**src/rtl/vector_addr_gen_pkg.sv**
```systemverilog
`default_nettype none
// ============================================================================
// Module  : vector_addr_gen_pkg
// Brief   : Shared types and default sizing for the CIM address generator.
// Revision: 1.0 - initial release
// ============================================================================
package vector_addr_gen_pkg;

    localparam int c_NUM_BANKS = 4;
    localparam int c_BANK_SIZE = 14336;
    localparam int c_MAX_LEN   = 64;
    localparam int c_ADDR_W    = $clog2(c_NUM_BANKS * c_BANK_SIZE);
    localparam int c_LEN_W     = $clog2(c_MAX_LEN + 1);
    localparam int c_BANK_W    = $clog2(c_NUM_BANKS);
    localparam int c_OFF_W     = $clog2(c_BANK_SIZE);

    typedef logic [c_ADDR_W-1:0] FlatAddr_t;
    typedef logic [c_LEN_W-1:0]  VectorLen_t;

    typedef enum logic {
        SINGLE_WIDTH = 1'b0,
        DOUBLE_WIDTH = 1'b1
    } DataWidth_t;

    typedef enum logic {
        FIRST_HALF  = 1'b0,
        SECOND_HALF = 1'b1
    } HalfSelect_t;

    typedef enum logic [1:0] {
        IDLE = 2'd0,
        RUN  = 2'd1,
        DONE = 2'd2
    } AddrGenState_t;

endpackage
`default_nettype wire

```
**src/rtl/vector_addr_gen_if.sv**
```systemverilog
`default_nettype none
// ============================================================================
// Module  : vector_addr_gen_if
// Brief   : Handshaked beat stream from the address generator to the banks.
// Revision: 1.0 - initial release
// ============================================================================
interface vector_addr_gen_if
    import vector_addr_gen_pkg::*;
#(
    parameter int ADDR_W = c_ADDR_W,
    parameter int BANK_W = c_BANK_W,
    parameter int OFF_W  = c_OFF_W
);
    logic              out_valid;
    logic              out_ready;
    logic [ADDR_W-1:0] out_flat;
    logic [BANK_W-1:0] out_bank;
    logic [OFF_W-1:0]  out_bank_addr;
    HalfSelect_t       out_half;
    logic              out_last;

    modport master (
        output out_valid, out_flat, out_bank, out_bank_addr, out_half, out_last,
        input  out_ready
    );

    modport slave (
        input  out_valid, out_flat, out_bank, out_bank_addr, out_half, out_last,
        output out_ready
    );
endinterface
`default_nettype wire

```
**src/rtl/vector_addr_gen_bank_decoder.sv**
```systemverilog
`default_nettype none
// ============================================================================
// Module  : vector_addr_gen_bank_decoder
// Brief   : Comparator chain mapping a flat word address to (bank, offset).
// Revision: 1.0 - initial release
// ============================================================================
module vector_addr_gen_bank_decoder
    import vector_addr_gen_pkg::*;
#(
    parameter int NUM_BANKS = c_NUM_BANKS,
    parameter int BANK_SIZE = c_BANK_SIZE,
    parameter int ADDR_W    = c_ADDR_W,
    parameter int BANK_W    = c_BANK_W,
    parameter int OFF_W     = c_OFF_W
) (
    input  logic [ADDR_W-1:0] flat_i,
    output logic [BANK_W-1:0] bank_o,
    output logic [OFF_W-1:0]  offset_o
);
    // Later banks override earlier ones, leaving the largest b with b*BANK_SIZE <= flat.
    always_comb begin
        bank_o   = '0;
        offset_o = flat_i[OFF_W-1:0];
        for (int b = 1; b < NUM_BANKS; b++) begin
            if (flat_i >= ADDR_W'(b * BANK_SIZE)) begin
                bank_o   = BANK_W'(b);
                offset_o = OFF_W'(flat_i - ADDR_W'(b * BANK_SIZE));
            end
        end
    end
endmodule
`default_nettype wire

```
**src/rtl/vector_addr_gen.sv**
```systemverilog
`default_nettype none
// ============================================================================
// Module  : vector_addr_gen
// Brief   : Strided 1-D/2-D bank-decoded address stream for the CIM banks.
// Revision: 1.0 - initial release
// ============================================================================
module vector_addr_gen
    import vector_addr_gen_pkg::*;
#(
    parameter int NUM_BANKS = 4,
    parameter int BANK_SIZE = 14336,
    parameter int MAX_LEN   = 64,
    parameter int ADDR_W    = $clog2(NUM_BANKS * BANK_SIZE)
) (
    input  logic                         clk,
    input  logic                         rst,
    input  logic                         start_i,
    input  logic [ADDR_W-1:0]            base_addr_i,
    input  logic [$clog2(MAX_LEN+1)-1:0] len_i,
    input  logic [ADDR_W-1:0]            stride_in_i,
    input  logic [$clog2(MAX_LEN+1)-1:0] outer_cnt_i,
    input  logic [ADDR_W-1:0]            stride_out_i,
    input  DataWidth_t                   width_i,
    vector_addr_gen_if.master            beat_o,
    output logic                         busy_o,
    output logic                         done_o,
    output logic                         err_oob_o
);
    localparam int c_LEN_W  = $clog2(MAX_LEN + 1);
    localparam int c_BANK_W = $clog2(NUM_BANKS);
    localparam int c_OFF_W  = $clog2(BANK_SIZE);
    // Two guard bits so an in-range address plus a doubled stride cannot wrap.
    localparam int c_CALC_W = ADDR_W + 2;
    localparam logic [c_CALC_W-1:0] c_LIMIT   = c_CALC_W'(NUM_BANKS * BANK_SIZE);
    localparam logic [c_LEN_W-1:0]  c_LEN_ONE = c_LEN_W'(1);
    localparam logic [c_LEN_W-1:0]  c_LEN_TWO = c_LEN_W'(2);

    AddrGenState_t       state_q, state_d;
    logic [ADDR_W-1:0]   row_q, row_d, elem_q, elem_d, ostride_q, ostride_d;
    logic [ADDR_W:0]     estride_q, estride_d;
    logic [c_LEN_W-1:0]  len_q, len_d, outer_q, outer_d, k_q, k_d, r_q, r_d;
    DataWidth_t          width_q, width_d;
    logic                err_q, err_d;
    logic                valid_q, valid_d, last_q, last_d;
    logic [ADDR_W-1:0]   flat_q, flat_d;
    logic [c_BANK_W-1:0] bank_q, bank_d;
    logic [c_OFF_W-1:0]  off_q, off_d;
    HalfSelect_t         half_q, half_d;

    logic                w_load, w_last, w_k_end, w_r_end;
    logic [c_CALC_W-1:0] w_addr;
    logic [ADDR_W-1:0]   w_row, w_elem;
    logic [c_LEN_W-1:0]  w_k, w_r;
    HalfSelect_t         w_half;
    logic [c_BANK_W-1:0] w_dec_bank;
    logic [c_OFF_W-1:0]  w_dec_off;

    vector_addr_gen_bank_decoder #(
        .NUM_BANKS (NUM_BANKS),
        .BANK_SIZE (BANK_SIZE),
        .ADDR_W    (ADDR_W),
        .BANK_W    (c_BANK_W),
        .OFF_W     (c_OFF_W)
    ) u_bank_decoder (
        .flat_i   (w_addr[ADDR_W-1:0]),
        .bank_o   (w_dec_bank),
        .offset_o (w_dec_off)
    );

    assign w_k_end = (k_q + c_LEN_ONE) == len_q;
    assign w_r_end = (r_q + c_LEN_ONE) == outer_q;

    always_comb begin
        state_d   = state_q;
        row_d     = row_q;
        elem_d    = elem_q;
        estride_d = estride_q;
        ostride_d = ostride_q;
        len_d     = len_q;
        outer_d   = outer_q;
        k_d       = k_q;
        r_d       = r_q;
        width_d   = width_q;
        err_d     = err_q;
        valid_d   = valid_q;
        last_d    = last_q;
        flat_d    = flat_q;
        bank_d    = bank_q;
        off_d     = off_q;
        half_d    = half_q;
        w_load    = 1'b0;
        w_addr    = '0;
        w_row     = row_q;
        w_elem    = elem_q;
        w_k       = k_q;
        w_r       = r_q;
        w_half    = FIRST_HALF;
        w_last    = 1'b0;

        case (state_q)
            IDLE: begin
                if (start_i) begin
                    err_d     = 1'b0;
                    len_d     = len_i;
                    outer_d   = outer_cnt_i;
                    width_d   = width_i;
                    ostride_d = stride_out_i;
                    estride_d = (width_i == DOUBLE_WIDTH) ? {stride_in_i, 1'b0}
                                                          : {1'b0, stride_in_i};
                    if (len_i == '0 || outer_cnt_i == '0) begin
                        state_d = DONE;
                    end else begin
                        w_load = 1'b1;
                        w_addr = c_CALC_W'(base_addr_i);
                        w_row  = base_addr_i;
                        w_elem = base_addr_i;
                        w_k    = '0;
                        w_r    = '0;
                        w_last = (len_i == c_LEN_ONE) && (outer_cnt_i == c_LEN_ONE)
                                 && (width_i == SINGLE_WIDTH);
                    end
                end
            end
            RUN: begin
                if (valid_q && beat_o.out_ready) begin
                    if (width_q == DOUBLE_WIDTH && half_q == FIRST_HALF) begin
                        w_load = 1'b1;
                        w_addr = c_CALC_W'(elem_q) + c_CALC_W'(1);
                        w_half = SECOND_HALF;
                        w_last = w_k_end && w_r_end;
                    end else if (!w_k_end) begin
                        w_load = 1'b1;
                        w_addr = c_CALC_W'(elem_q) + c_CALC_W'(estride_q);
                        w_elem = w_addr[ADDR_W-1:0];
                        w_k    = k_q + c_LEN_ONE;
                        w_last = (width_q == SINGLE_WIDTH) && w_r_end
                                 && ((k_q + c_LEN_TWO) == len_q);
                    end else if (!w_r_end) begin
                        w_load = 1'b1;
                        w_addr = c_CALC_W'(row_q) + c_CALC_W'(ostride_q);
                        w_row  = w_addr[ADDR_W-1:0];
                        w_elem = w_addr[ADDR_W-1:0];
                        w_k    = '0;
                        w_r    = r_q + c_LEN_ONE;
                        w_last = (width_q == SINGLE_WIDTH) && (len_q == c_LEN_ONE)
                                 && ((r_q + c_LEN_TWO) == outer_q);
                    end else begin
                        state_d = DONE;
                        valid_d = 1'b0;
                        last_d  = 1'b0;
                    end
                end
            end
            DONE:    state_d = IDLE;
            default: state_d = IDLE;
        endcase

        // Out-of-range beats are never presented; the sequence aborts instead.
        if (w_load) begin
            if (w_addr >= c_LIMIT) begin
                err_d   = 1'b1;
                state_d = DONE;
                valid_d = 1'b0;
                last_d  = 1'b0;
            end else begin
                state_d = RUN;
                valid_d = 1'b1;
                flat_d  = w_addr[ADDR_W-1:0];
                bank_d  = w_dec_bank;
                off_d   = w_dec_off;
                half_d  = w_half;
                last_d  = w_last;
                row_d   = w_row;
                elem_d  = w_elem;
                k_d     = w_k;
                r_d     = w_r;
            end
        end
    end

    always_ff @(posedge clk) begin
        if (rst) begin
            state_q   <= IDLE;
            row_q     <= '0;
            elem_q    <= '0;
            estride_q <= '0;
            ostride_q <= '0;
            len_q     <= '0;
            outer_q   <= '0;
            k_q       <= '0;
            r_q       <= '0;
            width_q   <= SINGLE_WIDTH;
            err_q     <= 1'b0;
            valid_q   <= 1'b0;
            last_q    <= 1'b0;
            flat_q    <= '0;
            bank_q    <= '0;
            off_q     <= '0;
            half_q    <= FIRST_HALF;
        end else begin
            state_q   <= state_d;
            row_q     <= row_d;
            elem_q    <= elem_d;
            estride_q <= estride_d;
            ostride_q <= ostride_d;
            len_q     <= len_d;
            outer_q   <= outer_d;
            k_q       <= k_d;
            r_q       <= r_d;
            width_q   <= width_d;
            err_q     <= err_d;
            valid_q   <= valid_d;
            last_q    <= last_d;
            flat_q    <= flat_d;
            bank_q    <= bank_d;
            off_q     <= off_d;
            half_q    <= half_d;
        end
    end

    assign beat_o.out_valid     = valid_q;
    assign beat_o.out_flat      = flat_q;
    assign beat_o.out_bank      = bank_q;
    assign beat_o.out_bank_addr = off_q;
    assign beat_o.out_half      = half_q;
    assign beat_o.out_last      = last_q;
    assign busy_o               = (state_q != IDLE);
    assign done_o               = (state_q == DONE);
    assign err_oob_o            = err_q;
endmodule
`default_nettype wire

```
**src/flat_wrapper.sv**
```systemverilog
// flat-port wrapper written by rule: the top's interface ports become plain ports
module vector_addr_gen_flat import vector_addr_gen_pkg::*;
#(
    parameter int NUM_BANKS = 4,
    parameter int BANK_SIZE = 14336,
    parameter int MAX_LEN   = 64,
    parameter int ADDR_W    = $clog2(NUM_BANKS * BANK_SIZE)
)
  (clk, rst, start_i, base_addr_i, len_i, stride_in_i, outer_cnt_i, stride_out_i, width_i, busy_o, done_o, err_oob_o, beat_o_out_valid, beat_o_out_flat, beat_o_out_bank, beat_o_out_bank_addr, beat_o_out_half, beat_o_out_last, beat_o_out_ready);
  vector_addr_gen_if #(.ADDR_W(ADDR_W), .BANK_W(2), .OFF_W(14)) beat_o_i ();
  input  logic clk;
  input  logic rst;
  input  logic start_i;
  input  logic [ADDR_W-1:0] base_addr_i;
  input  logic [$clog2(MAX_LEN+1)-1:0] len_i;
  input  logic [ADDR_W-1:0] stride_in_i;
  input  logic [$clog2(MAX_LEN+1)-1:0] outer_cnt_i;
  input  logic [ADDR_W-1:0] stride_out_i;
  input  DataWidth_t width_i;
  output logic busy_o;
  output logic done_o;
  output logic err_oob_o;
  output wire logic [$bits(beat_o_i.out_valid)-1:0] beat_o_out_valid;
  output wire logic [$bits(beat_o_i.out_flat)-1:0] beat_o_out_flat;
  output wire logic [$bits(beat_o_i.out_bank)-1:0] beat_o_out_bank;
  output wire logic [$bits(beat_o_i.out_bank_addr)-1:0] beat_o_out_bank_addr;
  output wire logic [$bits(beat_o_i.out_half)-1:0] beat_o_out_half;
  output wire logic [$bits(beat_o_i.out_last)-1:0] beat_o_out_last;
  input wire logic [$bits(beat_o_i.out_ready)-1:0] beat_o_out_ready;
  assign beat_o_out_valid = beat_o_i.out_valid;
  assign beat_o_out_flat = beat_o_i.out_flat;
  assign beat_o_out_bank = beat_o_i.out_bank;
  assign beat_o_out_bank_addr = beat_o_i.out_bank_addr;
  assign beat_o_out_half = beat_o_i.out_half;
  assign beat_o_out_last = beat_o_i.out_last;
  assign beat_o_i.out_ready = beat_o_out_ready;
  vector_addr_gen #(.NUM_BANKS(NUM_BANKS), .BANK_SIZE(BANK_SIZE), .MAX_LEN(MAX_LEN), .ADDR_W(ADDR_W)) u_core (.clk(clk), .rst(rst), .start_i(start_i), .base_addr_i(base_addr_i), .len_i(len_i), .stride_in_i(stride_in_i), .outer_cnt_i(outer_cnt_i), .stride_out_i(stride_out_i), .width_i(width_i), .beat_o(beat_o_i), .busy_o(busy_o), .done_o(done_o), .err_oob_o(err_oob_o));
endmodule
```
**config.mk**
```make
export PLATFORM = ihp-sg13g2
export DESIGN_NAME = vector_addr_gen_flat
export DESIGN_NICKNAME = d
export VERILOG_FILES = /design/src/rtl/vector_addr_gen_pkg.sv /design/src/rtl/vector_addr_gen_if.sv /design/src/rtl/vector_addr_gen_bank_decoder.sv /design/src/rtl/vector_addr_gen.sv /design/src/flat_wrapper.sv
export SDC_FILE = /design/constraint.sdc
export NUM_CORES = 1
export LEC_CHECK = 0
export ABC_AREA = 1
export BUFFER_PORTS_ARGS = -buffer_cell sg13g2_buf_2
export CORE_ASPECT_RATIO = 0.75
export CORE_UTILIZATION = 60
export CTS_CLUSTER_SIZE = 7
export DETAILED_ROUTE_END_ITERATION = 6
export GPL_TIMING_DRIVEN = 0
export PLACE_DENSITY = 0.92
export SYNTH_ARGS = -nofsm -noshare
export SYNTH_HDL_FRONTEND = slang
export SYNTH_SLANG_ARGS = --single-unit
```
**constraint.sdc**
```tcl
create_clock -name clk -period 3.7 [get_ports clk]
set_input_delay 0.37 -clock clk [delete_from_list [all_inputs] [get_ports clk]]
set_output_delay 0.37 -clock clk [all_outputs]
set_load 0.02 [all_outputs]
```
==> results.rst, run 1 <==
.. list-table::
   :header-rows: 1

   * - Metric
     - Value
   * - Outcome
     - finished, violations left
   * - Failing checks
     - max-fanout violations
   * - Synth cell types
     - 34
   * - CTS Buf Count
     - 49
   * - Post-cts hold buffer count
     - 0
   * - DRC violation count after routing
     - 0
   * - Share of final-layout standard cells stronger than drive strength 1
     - 14.16%
   * - Total number of vias
     - 9700
   * - Synthesized netlist cell count
     - 1240
   * - Vias in the first global route
     - 9332
   * - Number of violations reported at the end of detailed-routing iteration 0
     - 1135
   * - Final slew viol count
     - 0
   * - Io pins
     - 105
   * - CP required
     - 3.93 ns
   * - Launching element of the worst setup path
     - u_core.r_q[1]$_SDFFE_PP0P_
   * - Ys flop type
     - sg13g2_dfrbpq_1
   * - Worst min-delay path class
     - in -> reg
   * - Portion of the clock cycle consumed by the worst path in the final layout
     - 93.76%
   * - Fmax achieved
     - 288.2 MHz
   * - Master of the slowest instance on the critical path
     - sg13g2_dfrbpq_1
   * - ANT nets after route
     - 0
   * - Number of register bits inferred by synthesis
     - 121
   * - Area of the core region
     - 25150 sq um
   * - Final net count
     - 1637
   * - Depth of the worst hold-timing path
     - 3
   * - Detailed-router iteration count before antenna repair
     - 5
   * - Min Tclk post-route
     - 3.469 ns
   * - Later-pin clock latency in the skew report
     - 0.38 ns
   * - Critical path's largest stage delay
     - 0.26 ns
   * - Starting density of the core
     - 61.53%
   * - Overall fraction of global-route tracks in use
     - 14.70%
   * - Fin cells
     - 1575
   * - Wire length of the first global-routing pass
     - 64.09 mm
   * - Worst reg2reg path endpoint
     - u_core.row_q[1]$_SDFFE_PP0P_
   * - Routed wire per std cell
     - 27.21 um
   * - Largest fanout of any net on the critical path
     - 8
   * - Max-fanout violation count
     - 1
   * - Number of antenna violations at the first check in global routing
     - 0
   * - Mapped cell area
     - 15470 sq um
   * - Largest net degree at the start of global routing
     - 17
   * - Die width
     - 220.4 um
   * - Worst clock skew
     - 0.01453 ns
   * - Layout overhead on the synthesized area
     - 24.46%
   * - Flop2flop setup slack
     - 0.23 ns
   * - Count of inserted tapcells
     - 0
   * - Setup TNS
     - 0 ns
   * - Critical R2R Launch
     - u_core.r_q[1]$_SDFFE_PP0P_
   * - Commonest cells after routing, fill and taps aside
     - 231 x sg13g2_nand2_1, 162 x sg13g2_a21oi_1, 160 x sg13g2_inv_1
   * - Cell count after placement
     - 1517
   * - Port buffer count
     - 103
   * - Path type of the worst setup path
     - reg -> reg
   * - Mean cell area of the mapped netlist
     - 12.48 sq um
   * - Overall die height
     - 174.1 um
   * - Hold path startpoint
     - stride_out_i[13]
   * - Last weighted congestion value of the routability-driven placer
     - 0.5849
   * - Worst slew margin
     - 70.72%
   * - Count of standard-cell rows
     - 36
   * - Maximum count of clock buffers along a single path
     - 3
   * - Hold violation total from the final report
     - 0
   * - Antenna Cells
     - 0
   * - Leak Pwr
     - 0.5063 uW
   * - Hold slack final
     - 0.2012 ns
   * - Endpoints failing setup
     - 0
   * - CTS H-tree lvls
     - 5
   * - R2R depth
     - 28
   * - Half-perimeter wire length after detailed placement
     - 33.47 mm
   * - Crit path capture type
     - flip-flop
   * - Yosys synthesis warning count
     - 1
   * - Most frequent standard cell in the layout excluding fill and tap cells
     - sg13g2_nand2_1
   * - CTS sink count
     - 121
   * - Tightest Pin Transition
     - 0.7341 ns
   * - Clock root buffer master
     - sg13g2_buf_8
   * - Critical path launch point type
     - flip-flop
   * - Areal power density over the cells
     - 261.2 nW/um^2
   * - Clock tree from TritonCTS
     - built
   * - Aggregate global routing overflow
     - 0
   * - Worst path arrival time
     - 3.70 ns
   * - Die Footprint
     - 38370 sq um
   * - Number of vias per cell
     - 6.159
   * - IR drop worst, VDD
     - 10.55 mV
   * - Register clock-pin slew on the reported worst setup and hold paths
     - 0.02 ns
   * - Sequential fraction of the synthesis area
     - 38.31%
   * - WHS Endpoint
     - u_core.ostride_q[13]$_SDFFE_PP0P_
   * - DRT Wirelength
     - 42.85 mm
   * - Max-cap violation count
     - 0
layout make-up:
cell class	instances	area [sq um]
clock inverters	7	38.10
inverters	159	876.4
plain buffers	73	671.3
flip-flops and latches	121	5928
fillers	1079	5890
repair buffers	159	1344
multi-input cells	886	8018
tie cells	121	878.2
clock buffers	49	1504
stage by stage:
step	utilization, %	worst slack (ns)	total power (uW)	cell area [sq um]
2_1_floorplan	-	1.144	2792	16340
3_3_place_gp	68.71	0.4370	3066	17280
3_5_place_dp	70.27	-0.1592	3156	17670
4_1_cts	76.43	0.007991	4983	19220
5_1_grt	76.58	-0.006346	5200	19260
6_report	76.58	0.2307	5030	19260
worst max-delay path by stage:
| stage | endpoint |
|---|---|
| 4_1_cts | u_core.row_q[1]$_SDFFE_PP0P_ |
| 3_3_place_gp | u_core.beat_o.out_bank_addr[11]$_SDFFE_PP0P_ |
| 2_1_floorplan | u_core.elem_q[14]$_SDFFE_PP0P_ |
| 6_report | u_core.row_q[1]$_SDFFE_PP0P_ |
| 5_1_grt | u_core.beat_o.out_bank_addr[3]$_SDFFE_PP0P_ |
| 3_5_place_dp | u_core.row_q[1]$_SDFFE_PP0P_ |
cell usage after synthesis, types with 6 or more instances:
cell type	number	share of area, %
sg13g2_nand2_1	234	11
sg13g2_a21oi_1	162	9.5
sg13g2_inv_1	154	5.4
sg13g2_o21ai_1	133	7.8
sg13g2_dfrbpq_1	121	38
sg13g2_nor2_1	89	4.2
sg13g2_nand3_1	63	3.7
sg13g2_buf_1	55	2.6
sg13g2_xnor2_1	42	3.9
sg13g2_nor2b_1	28	1.6
sg13g2_nand2_2	17	1.2
sg13g2_xor2_1	17	1.6
sg13g2_nor3_1	16	0.94
sg13g2_nor2_2	15	1.1
sg13g2_a22oi_1	14	0.98
sg13g2_nand2b_1	11	0.64
sg13g2_buf_2	8	0.47
sg13g2_nand3b_1	8	0.66
sg13g2_nor4_1	7	0.49
sg13g2_buf_8	6	0.91
critical path, delay by kind of cell, from the launching register on:
kind / cells / cell delay, ns
buf+inv: 10 / 1.22
compound gates: 1 / 0.08
xor+xnor: 1 / 0.11
simple gates: 16 / 1.65
flops: 1 / 0.26
sequential cells by signal (all words and copies together), names as in the netlist:
register and flops:
u_core.width_q 1, u_core.beat_o.out_bank_addr 14, u_core.beat_o.out_bank 2, u_core.k_q 7
u_core.len_q 7, u_core.estride_q 17, u_core.state_q 2, u_core.beat_o.out_valid 1
u_core.r_q 7, u_core.outer_q 7, u_core.beat_o.out_half 1, u_core.err_oob_o 1
u_core.row_q 16, u_core.beat_o.out_flat 5, u_core.beat_o.out_last 1, u_core.elem_q 16
u_core.ostride_q 16
where the power goes:
| group | internal (uW) | switching, uW |
|---|---|---|
| Sequential | 2010 | 95.2 |
| Clock | 1290 | 528 |
| Combinational | 385 | 728 |
| Total | 3680 | 1350 |
logic make-up (layout without fill, tap and decap cells):
group	count (synthesis)	after routing	synth area share, %
xor gates and xnor gates	59	59	5.535
DFF	121	121	38.31
AOI/OAI and AO/OA	318	318	19.08
buffers and inverters	232	447	9.991
muxes	1	1	0.1173
other	1	121	0.04691
and+or+nand+nor	508	508	26.92
repair_timing:
action / 4_1_cts / 5_1_grt
setup buffers: 0 / 2
pin swaps: 0 / 1
gates resized for setup: 3 / 5
hold endpoints to repair: 0 / 0
endpoints found under the setup margin: 39 / 67
routing by layer:
layer,GRT usage [%],up-vias,wire (um)
Metal1,-,4640,-
Metal2,33.05,4338,18110
Metal3,24.31,686,19400
Metal4,2.222,36,4937
Metal5,0.2005,-,401
Power figures use the tool's default switching activity.
==> run 2, diff against run 1 <==
CORE_UTILIZATION = 58   (was 60)
PLACE_DENSITY = 0.89   (was 0.92)
==> run 2 against run 1 <==
The run still ends with max-fanout violations unresolved. Sequential cell count did not move. Count of clock-buffer cells in the layout did not move. Setup slack improved by 0.015 ns. Maximum frequency rose by 0.43%. Design area barely moved. Register-to-register slack barely moved. Routed wire length fell by 0.81%. Cell count barely moved. Global-route usage fell by 0.48 points. Via count fell by 0.48%. Sequential share of layout area barely moved. Critical endpoint is now u_core.elem_q[6]$_SDFFE_PP0P_. Largest cell class unchanged. Largest power group unchanged.
==> results.rst, run 2 (synthesized netlist as in run 1, its figures left out) <==
.. list-table::
   :header-rows: 1

   * - Metric
     - Value
   * - Number of vias per cell
     - 6.125 (-0.55%)
   * - Maximum count of clock buffers along a single path
     - 3 (unchanged)
   * - CTS sink count
     - 121 (unchanged)
   * - Worst path arrival time
     - 3.70 ns (about the same)
   * - Final core utilization
     - 73.17% (-3.4 points)
   * - Detailed-router iteration count before antenna repair
     - 5 (unchanged)
   * - Register clock-pin slew on the reported worst setup and hold paths
     - 0.03 ns (about the same)
   * - Global routing Metal3 resource utilization
     - 23.57% (-0.75 points)
   * - Worst clock skew
     - 0.008935 ns (-0.005598 ns)
   * - Later-pin clock latency in the skew report
     - 0.37 ns (about the same)
   * - Io pins
     - 105 (unchanged)
   * - Min Tclk post-route
     - 3.454 ns (-0.01490 ns)
   * - Footprint of the multi-input gates
     - 8000 sq um (-0.23%)
   * - Port buffer count
     - 103 (unchanged)
   * - Critical path launch point type
     - flip-flop
   * - ANT nets after route
     - 0 (unchanged)
   * - Count of standard-cell rows
     - 37 (+2.8%)
   * - Clock tree from TritonCTS
     - built
   * - Path type of the worst setup path
     - reg -> reg
   * - Final worst setup slack
     - 0.2456 ns (+0.01491 ns)
   * - Starting density of the core
     - 58.80% (-2.7 points)
   * - Wire length of the first global-routing pass
     - 63.58 mm (-0.81%)
   * - Half-perimeter wire length after detailed placement
     - 33.39 mm (-0.23%)
   * - CTS Buf Count
     - 49 (unchanged)
   * - Area of the core region
     - 26320 sq um (+4.6%)
   * - Final slew viol count
     - 0 (unchanged)
   * - Areal power density over the cells
     - 260.6 nW/um^2 (-0.22%)
   * - Leak Pwr
     - 0.5722 uW (+13%)
   * - Top register by number of flip-flops
     - u_core.estride_q
   * - Commonest cells after routing, fill and taps aside
     - 232 x sg13g2_nand2_1, 162 x sg13g2_a21oi_1, 160 x sg13g2_inv_1
   * - Total area of sequential cells
     - 5928 sq um (unchanged)
   * - Die Footprint
     - 39450 sq um (+2.8%)
   * - Worst slack, placed
     - -0.1511 ns (+0.008116 ns)
   * - Fmax achieved
     - 289.5 MHz (+0.43%)
   * - Clock root buffer master
     - sg13g2_buf_8
   * - Crit path capture type
     - flip-flop
   * - Most frequent standard cell in the layout excluding fill and tap cells
     - sg13g2_nand2_1
   * - Max-cap violation count
     - 0 (unchanged)
   * - Die width
     - 223.6 um (+1.4%)
   * - Worst min-delay path class
     - in -> reg
   * - Final Power
     - 5019 uW (-0.23%)
   * - Worst slew margin
     - 69.35% (-1.4 points)
   * - Antenna Cells
     - 0 (unchanged)
   * - Largest fanout of any net on the critical path
     - 8 (unchanged)
   * - Last weighted congestion value of the routability-driven placer
     - 0.5568 (-4.8%)
   * - Number of antenna violations at the first check in global routing
     - 0 (unchanged)
   * - Portion of the clock cycle consumed by the worst path in the final layout
     - 93.36% (-0.40 points)
   * - Number of violations reported at the end of detailed-routing iteration 0
     - 929 (-18%)
   * - FILL cells
     - 1208 (+12%)
   * - CP required
     - 3.95 ns (+0.02 ns)
   * - Cell repeated most along the worst path
     - sg13g2_nor2_1
   * - Overall fraction of global-route tracks in use
     - 14.22% (-0.48 points)
   * - Aggregate global routing overflow
     - 0 (unchanged)
   * - Critical path's largest stage delay
     - 0.24 ns (-0.02 ns)
   * - Most used routing layer
     - Metal2
   * - Overall die height
     - 176.5 um (+1.4%)
   * - Metal4 global-route usage
     - 1.791% (-0.43 points)
   * - DRC violation count after routing
     - 0 (unchanged)
   * - Fraction of Metal2 tracks used by global routing
     - 32.37% (-0.68 points)
   * - Hold slack final
     - 0.2103 ns (+0.009101 ns)
   * - Endpoints failing setup
     - 0 (unchanged)
   * - Total number of vias
     - 9653 (-0.48%)
   * - DRT Wirelength
     - 42.51 mm (-0.81%)
   * - Max-fanout violation count
     - 1 (unchanged)
   * - Master of the slowest instance on the critical path
     - sg13g2_dfrbpq_1
   * - Tightest Pin Transition
     - 0.7686 ns (+0.03445 ns)
   * - Count of inserted tapcells
     - 0 (unchanged)
   * - Largest net degree at the start of global routing
     - 17 (unchanged)
   * - Routed wire per std cell
     - 26.97 um (-0.87%)
   * - Share of final-layout standard cells stronger than drive strength 1
     - 14.15% (about the same)
   * - Outcome
     - finished, violations left
   * - Failing checks
     - max-fanout violations
   * - Hold violation total from the final report
     - 0 (unchanged)
   * - Largest register FFs
     - 17 (unchanged)
   * - Final net count
     - 1638 (+0.061%)
   * - CTS H-tree lvls
     - 5 (unchanged)
   * - Layout overhead on the synthesized area
     - 24.45% (about the same)
   * - IR drop worst, VDD
     - 13.07 mV (+24%)
   * - Vias in the first global route
     - 9284 (-0.51%)
run 2: changes by cell type in the layout (fill, tap and decap cells not counted):
| cell | change |
|---|---|
| sg13g2_buf_1 | -2 |
| sg13g2_buf_2 | +3 |
| sg13g2_inv_2 | -1 |
| sg13g2_inv_4 | +1 |
| sg13g2_nand2_1 | +1 |
| sg13g2_nand2_2 | -1 |
| sg13g2_nor2_1 | +1 |
| sg13g2_nor2_2 | -1 |
| sg13g2_nor4_1 | +1 |
| sg13g2_nor4_2 | -1 |
run 2: metrics by stage:
step,setup TNS [ns],instances,cell area [sq um]
6_report,0,1576,19260
5_1_grt,-0.4750,1576,19260
4_1_cts,0,1573,19220
3_5_place_dp,-1.077,1517,17670
3_3_place_gp,0,1463,17280
2_1_floorplan,0,1360,16340
run 2: critical path, delay by kind of cell, from the launching register on:
family | cells | cell delay (ns)
AO/OA/AOI/OAI | 2 | 0.26
XOR/XNOR | 1 | 0.10
flip-flops | 1 | 0.24
AND/OR/NAND/NOR | 16 | 1.78
buffers and inverters | 9 | 0.95
run 2: repair_timing:
item	CTS	global route
setup endpoints to repair	19	56
pin swaps	0	1
hold buffers	0	0
gates resized for setup	3	6
setup buffers	0	3
run 2: path summary, 6_finish.rpt:
path,end,startpoint,cells past startpoint,slack (ns)
worst max-delay path,u_core.elem_q[6]$_SDFFE_PP0P_,u_core.r_q[1]$_SDFFE_PP0P_,28,0.25
worst min register to register,u_core.row_q[15]$_SDFFE_PP0P_,u_core.row_q[15]$_SDFFE_PP0P_,2,0.29
worst max register to register,u_core.elem_q[6]$_SDFFE_PP0P_,u_core.r_q[1]$_SDFFE_PP0P_,28,0.25
worst min-delay path,u_core.ostride_q[4]$_SDFFE_PP0P_,stride_out_i[4],3,0.21
run 2: layer usage:
metal   wire length [um]  vias to the layer above  share of wire [%]
Metal4              4302                       41                 10
Metal5               687                        -                1.6
Metal2             18340                     4315                 43
Metal3             19170                      644                 45
Metal1                 -                     4653                  -
run 2: area by class of cell:
cell class                      count  share of cell area [%]
Timing Repair Buffer              160                   7.048
Buffer                             73                   3.486
Inverter                          159                   4.570
Clock inverter                      7                  0.1979
Sequential cell                   121                   30.78
Multi-Input combinational cell    886                   41.54
Clock buffer                       49                   7.811
Tie cell                          121                   4.560
run 2: power breakdown:
part	switching, uW	internal, uW
sequential	91.5	2010
combinational	715	387
clock	531	1290
total	1340	3680
==> run 3, diff against run 2 <==
BUFFER_PORTS_ARGS = -buffer_cell sg13g2_buf_1   (was -buffer_cell sg13g2_buf_2)
==> run 3 against run 2 <==
The flow still finishes with violations (max-fanout violations). Power fell by 0.37%. Non-clock buffer count did not move. Routed wire length fell by 1.6%. Global-route usage fell by 0.24 points. Design area fell by 1.0%. Highest routed layer unchanged. Largest cell class unchanged.
==> results.rst, run 3 (synthesized netlist as in run 1, its figures left out) <==
.. list-table::
   :header-rows: 1

   * - Metric
     - Value
   * - Largest net degree at the start of global routing
     - 17 (unchanged)
   * - Routed wire per std cell
     - 26.53 um (-1.6%)
   * - Antenna Cells
     - 0 (unchanged)
   * - Final worst setup slack
     - 0.2446 ns (-0.001016 ns)
   * - Placed cell area
     - 17480 sq um (-1.1%)
   * - DRT Wirelength
     - 41.81 mm (-1.6%)
   * - Maximum count of clock buffers along a single path
     - 3 (unchanged)
   * - Hold violation total from the final report
     - 0 (unchanged)
   * - Count of standard-cell rows
     - 37 (unchanged)
   * - Largest fanout of any net on the critical path
     - 8 (unchanged)
   * - Path type of the worst setup path
     - reg -> reg
   * - Detailed-router iteration count before antenna repair
     - 5 (unchanged)
   * - CTS Buf Count
     - 49 (unchanged)
   * - Wire length on Metal4
     - 4.064 mm (-5.5%)
   * - Final slew viol count
     - 0 (unchanged)
   * - Die Footprint
     - 39450 sq um (unchanged)
   * - Final net count
     - 1638 (unchanged)
   * - Tightest Pin Transition
     - 0.6915 ns (-0.07712 ns)
   * - Most frequent standard cell in the layout excluding fill and tap cells
     - sg13g2_nand2_1
   * - Footprint of the multi-input gates
     - 8000 sq um (unchanged)
   * - Commonest cells after routing, fill and taps aside
     - 232 x sg13g2_nand2_1, 211 x sg13g2_buf_1, 162 x sg13g2_a21oi_1
   * - Final Power
     - 5000 uW (-0.37%)
   * - Top routing layer in use
     - Metal5
   * - Share of final-layout standard cells stronger than drive strength 1
     - 7.551% (-6.6 points)
   * - R2R depth
     - 28 (unchanged)
   * - Worst min-delay path class
     - in -> reg
   * - IR drop worst, VDD
     - 4.503 mV (-66%)
   * - Areal power density over the cells
     - 262.3 nW/um^2 (+0.64%)
   * - Count of inserted tapcells
     - 0 (unchanged)
   * - Last weighted congestion value of the routability-driven placer
     - 0.5571 (about the same)
   * - Metal3 Routed Length
     - 19.19 mm (about the same)
   * - DRC violation count after routing
     - 0 (unchanged)
   * - Number of violations reported at the end of detailed-routing iteration 0
     - 903 (-2.8%)
   * - Unrepaired setup endpoints after global routing
     - false
   * - Total number of vias
     - 9630 (-0.24%)
   * - Post-cts hold buffer count
     - 0 (unchanged)
   * - Aggregate global routing overflow
     - 0 (unchanged)
   * - Failing checks
     - max-fanout violations
   * - CTS H-tree lvls
     - 5 (unchanged)
   * - Min Tclk post-route
     - 3.455 ns (+0.001016 ns)
   * - Overall fraction of global-route tracks in use
     - 13.98% (-0.24 points)
   * - Top register by number of flip-flops
     - u_core.estride_q
   * - Vias in the first global route
     - 9144 (-1.5%)
   * - Largest register FFs
     - 17 (unchanged)
   * - Starting density of the core
     - 58.80% (unchanged)
   * - Overall die height
     - 176.5 um (unchanged)
   * - FILL cells
     - 1237 (+2.4%)
   * - Layout overhead on the synthesized area
     - 23.21%
   * - Io pins
     - 105 (unchanged)
   * - Fmax achieved
     - 289.4 MHz (about the same)
   * - Port buffer count
     - 103 (unchanged)
   * - Register clock-pin slew on the reported worst setup and hold paths
     - 0.02 ns (about the same)
   * - Worst reg2reg path endpoint
     - u_core.elem_q[2]$_SDFFE_PP0P_
   * - Wire length of the first global-routing pass
     - 62.88 mm (-1.1%)
   * - End of the critical path
     - u_core.elem_q[2]$_SDFFE_PP0P_
   * - Clock root buffer master
     - sg13g2_buf_8
   * - Leak Pwr
     - 0.5717 uW (about the same)
   * - Portion of the clock cycle consumed by the worst path in the final layout
     - 93.39% (about the same)
   * - Critical path's largest stage delay
     - 0.24 ns (about the same)
   * - Critical R2R Launch
     - u_core.r_q[1]$_SDFFE_PP0P_
   * - Number of antenna violations at the first check in global routing
     - 0 (unchanged)
   * - Flop2flop setup slack
     - 0.24 ns (about the same)
   * - Clock tree from TritonCTS
     - built
   * - Critical path launch point type
     - flip-flop
   * - CTS sink count
     - 121 (unchanged)
   * - CP required
     - 3.94 ns (about the same)
   * - Crit path capture type
     - flip-flop
   * - Final cell area excluding filler cells
     - 19060 sq um (-1.0%)
   * - Endpoints failing setup
     - 0 (unchanged)
   * - Max-cap violation count
     - 0 (unchanged)
   * - Routed Metal2 length
     - 17.92 mm (-2.3%)
   * - Number of vias per cell
     - 6.110 (-0.24%)
   * - Die width
     - 223.6 um (unchanged)
   * - Launching element of the worst setup path
     - u_core.r_q[1]$_SDFFE_PP0P_
   * - Worst slack, placed
     - -0.1183 ns (+0.03274 ns)
   * - Max-fanout violation count
     - 1 (unchanged)
   * - Outcome
     - finished, violations left
   * - Fin cells
     - 1576 (unchanged)
   * - Cell count after placement
     - 1517 (unchanged)
   * - Worst slew margin
     - 72.42% (+3.1 points)
   * - Area of the core region
     - 26320 sq um (unchanged)
   * - Later-pin clock latency in the skew report
     - 0.37 ns (about the same)
   * - Worst clock skew
     - 0.005331 ns (-0.003604 ns)
   * - Total area of sequential cells
     - 5928 sq um (unchanged)
   * - ANT nets after route
     - 0 (unchanged)
   * - Half-perimeter wire length after detailed placement
     - 33.21 mm (-0.53%)
   * - Master of the slowest instance on the critical path
     - sg13g2_dfrbpq_1
   * - Worst path arrival time
     - 3.70 ns (about the same)
==> run 3: cell types whose count changed in the layout (fill, tap and decap cells not counted) <==
cell | before | now
sg13g2_buf_2 | 116 | 12
sg13g2_buf_1 | 107 | 211
sg13g2_inv_4 | 1 | 0
sg13g2_inv_2 | 5 | 6
==> run 3: critical path: cells and delay by family, from the launching register on <==
family / cells / cell delay [ns]
buffers and inverters: 10 / 1.18
DFF: 1 / 0.24
and+or+nand+nor: 17 / 1.80
xor gates and xnor gates: 1 / 0.10
==> run 3: where the power goes <==
| group | switching [uW] | internal (uW) |
|---|---|---|
| clock | 531 | 1280 |
| sequential | 92.4 | 2010 |
| combinational | 716 | 368 |
| total | 1340 | 3660 |
==> run 3: metrics by stage <==
step           TNS, ns  util [%]  hold slack, ns
3_5_place_dp   -0.8229     66.44          0.2907
4_1_cts              0     72.32          0.1905
6_report             0     72.44          0.2110
5_1_grt              0     72.44          0.1976
2_1_floorplan        0         -          0.2755
3_3_place_gp         0     64.95          0.2912
==> run 3: area by class of cell <==
cell class | instances | share of cell area (%)
buffer | 73 | 3.521
clock buffer | 49 | 7.890
clock inverter | 7 | 0.1999
inverter | 159 | 4.597
multi-input combinational | 886 | 41.96
sequential | 121 | 31.09
tie | 121 | 4.606
timing repair buffer | 160 | 6.129
==> run 3: worst min-delay path by stage <==
stage	startpoint	to	slack [ns]	cells past startpoint
after floorplan	u_core.outer_q[6]$_SDFFE_PP0P_	u_core.outer_q[6]$_SDFFE_PP0P_	0.28	2
after CTS	stride_out_i[7]	u_core.ostride_q[7]$_SDFFE_PP0P_	0.19	3
after detailed placement	u_core.row_q[15]$_SDFFE_PP0P_	u_core.row_q[15]$_SDFFE_PP0P_	0.29	2
final	stride_out_i[7]	u_core.ostride_q[7]$_SDFFE_PP0P_	0.21	3
after global routing	stride_out_i[11]	u_core.ostride_q[11]$_SDFFE_PP0P_	0.20	3
after global placement	u_core.row_q[15]$_SDFFE_PP0P_	u_core.row_q[15]$_SDFFE_PP0P_	0.29	2
==> run 3: repair_timing <==
action,4_1_cts,5_1_grt
setup endpoints to repair,8,45
setup buffers,0,3
resized for setup,2,5
pin swaps,0,1
hold endpoints to repair,0,0
==> run 3: routing by layer <==
layer | GRT usage [%] | vias up
Metal1 | - | 4653
Metal2 | 32.32 | 4280
Metal3 | 23.39 | 645
Metal4 | 0.8841 | 52
Metal5 | 0.3748 | -
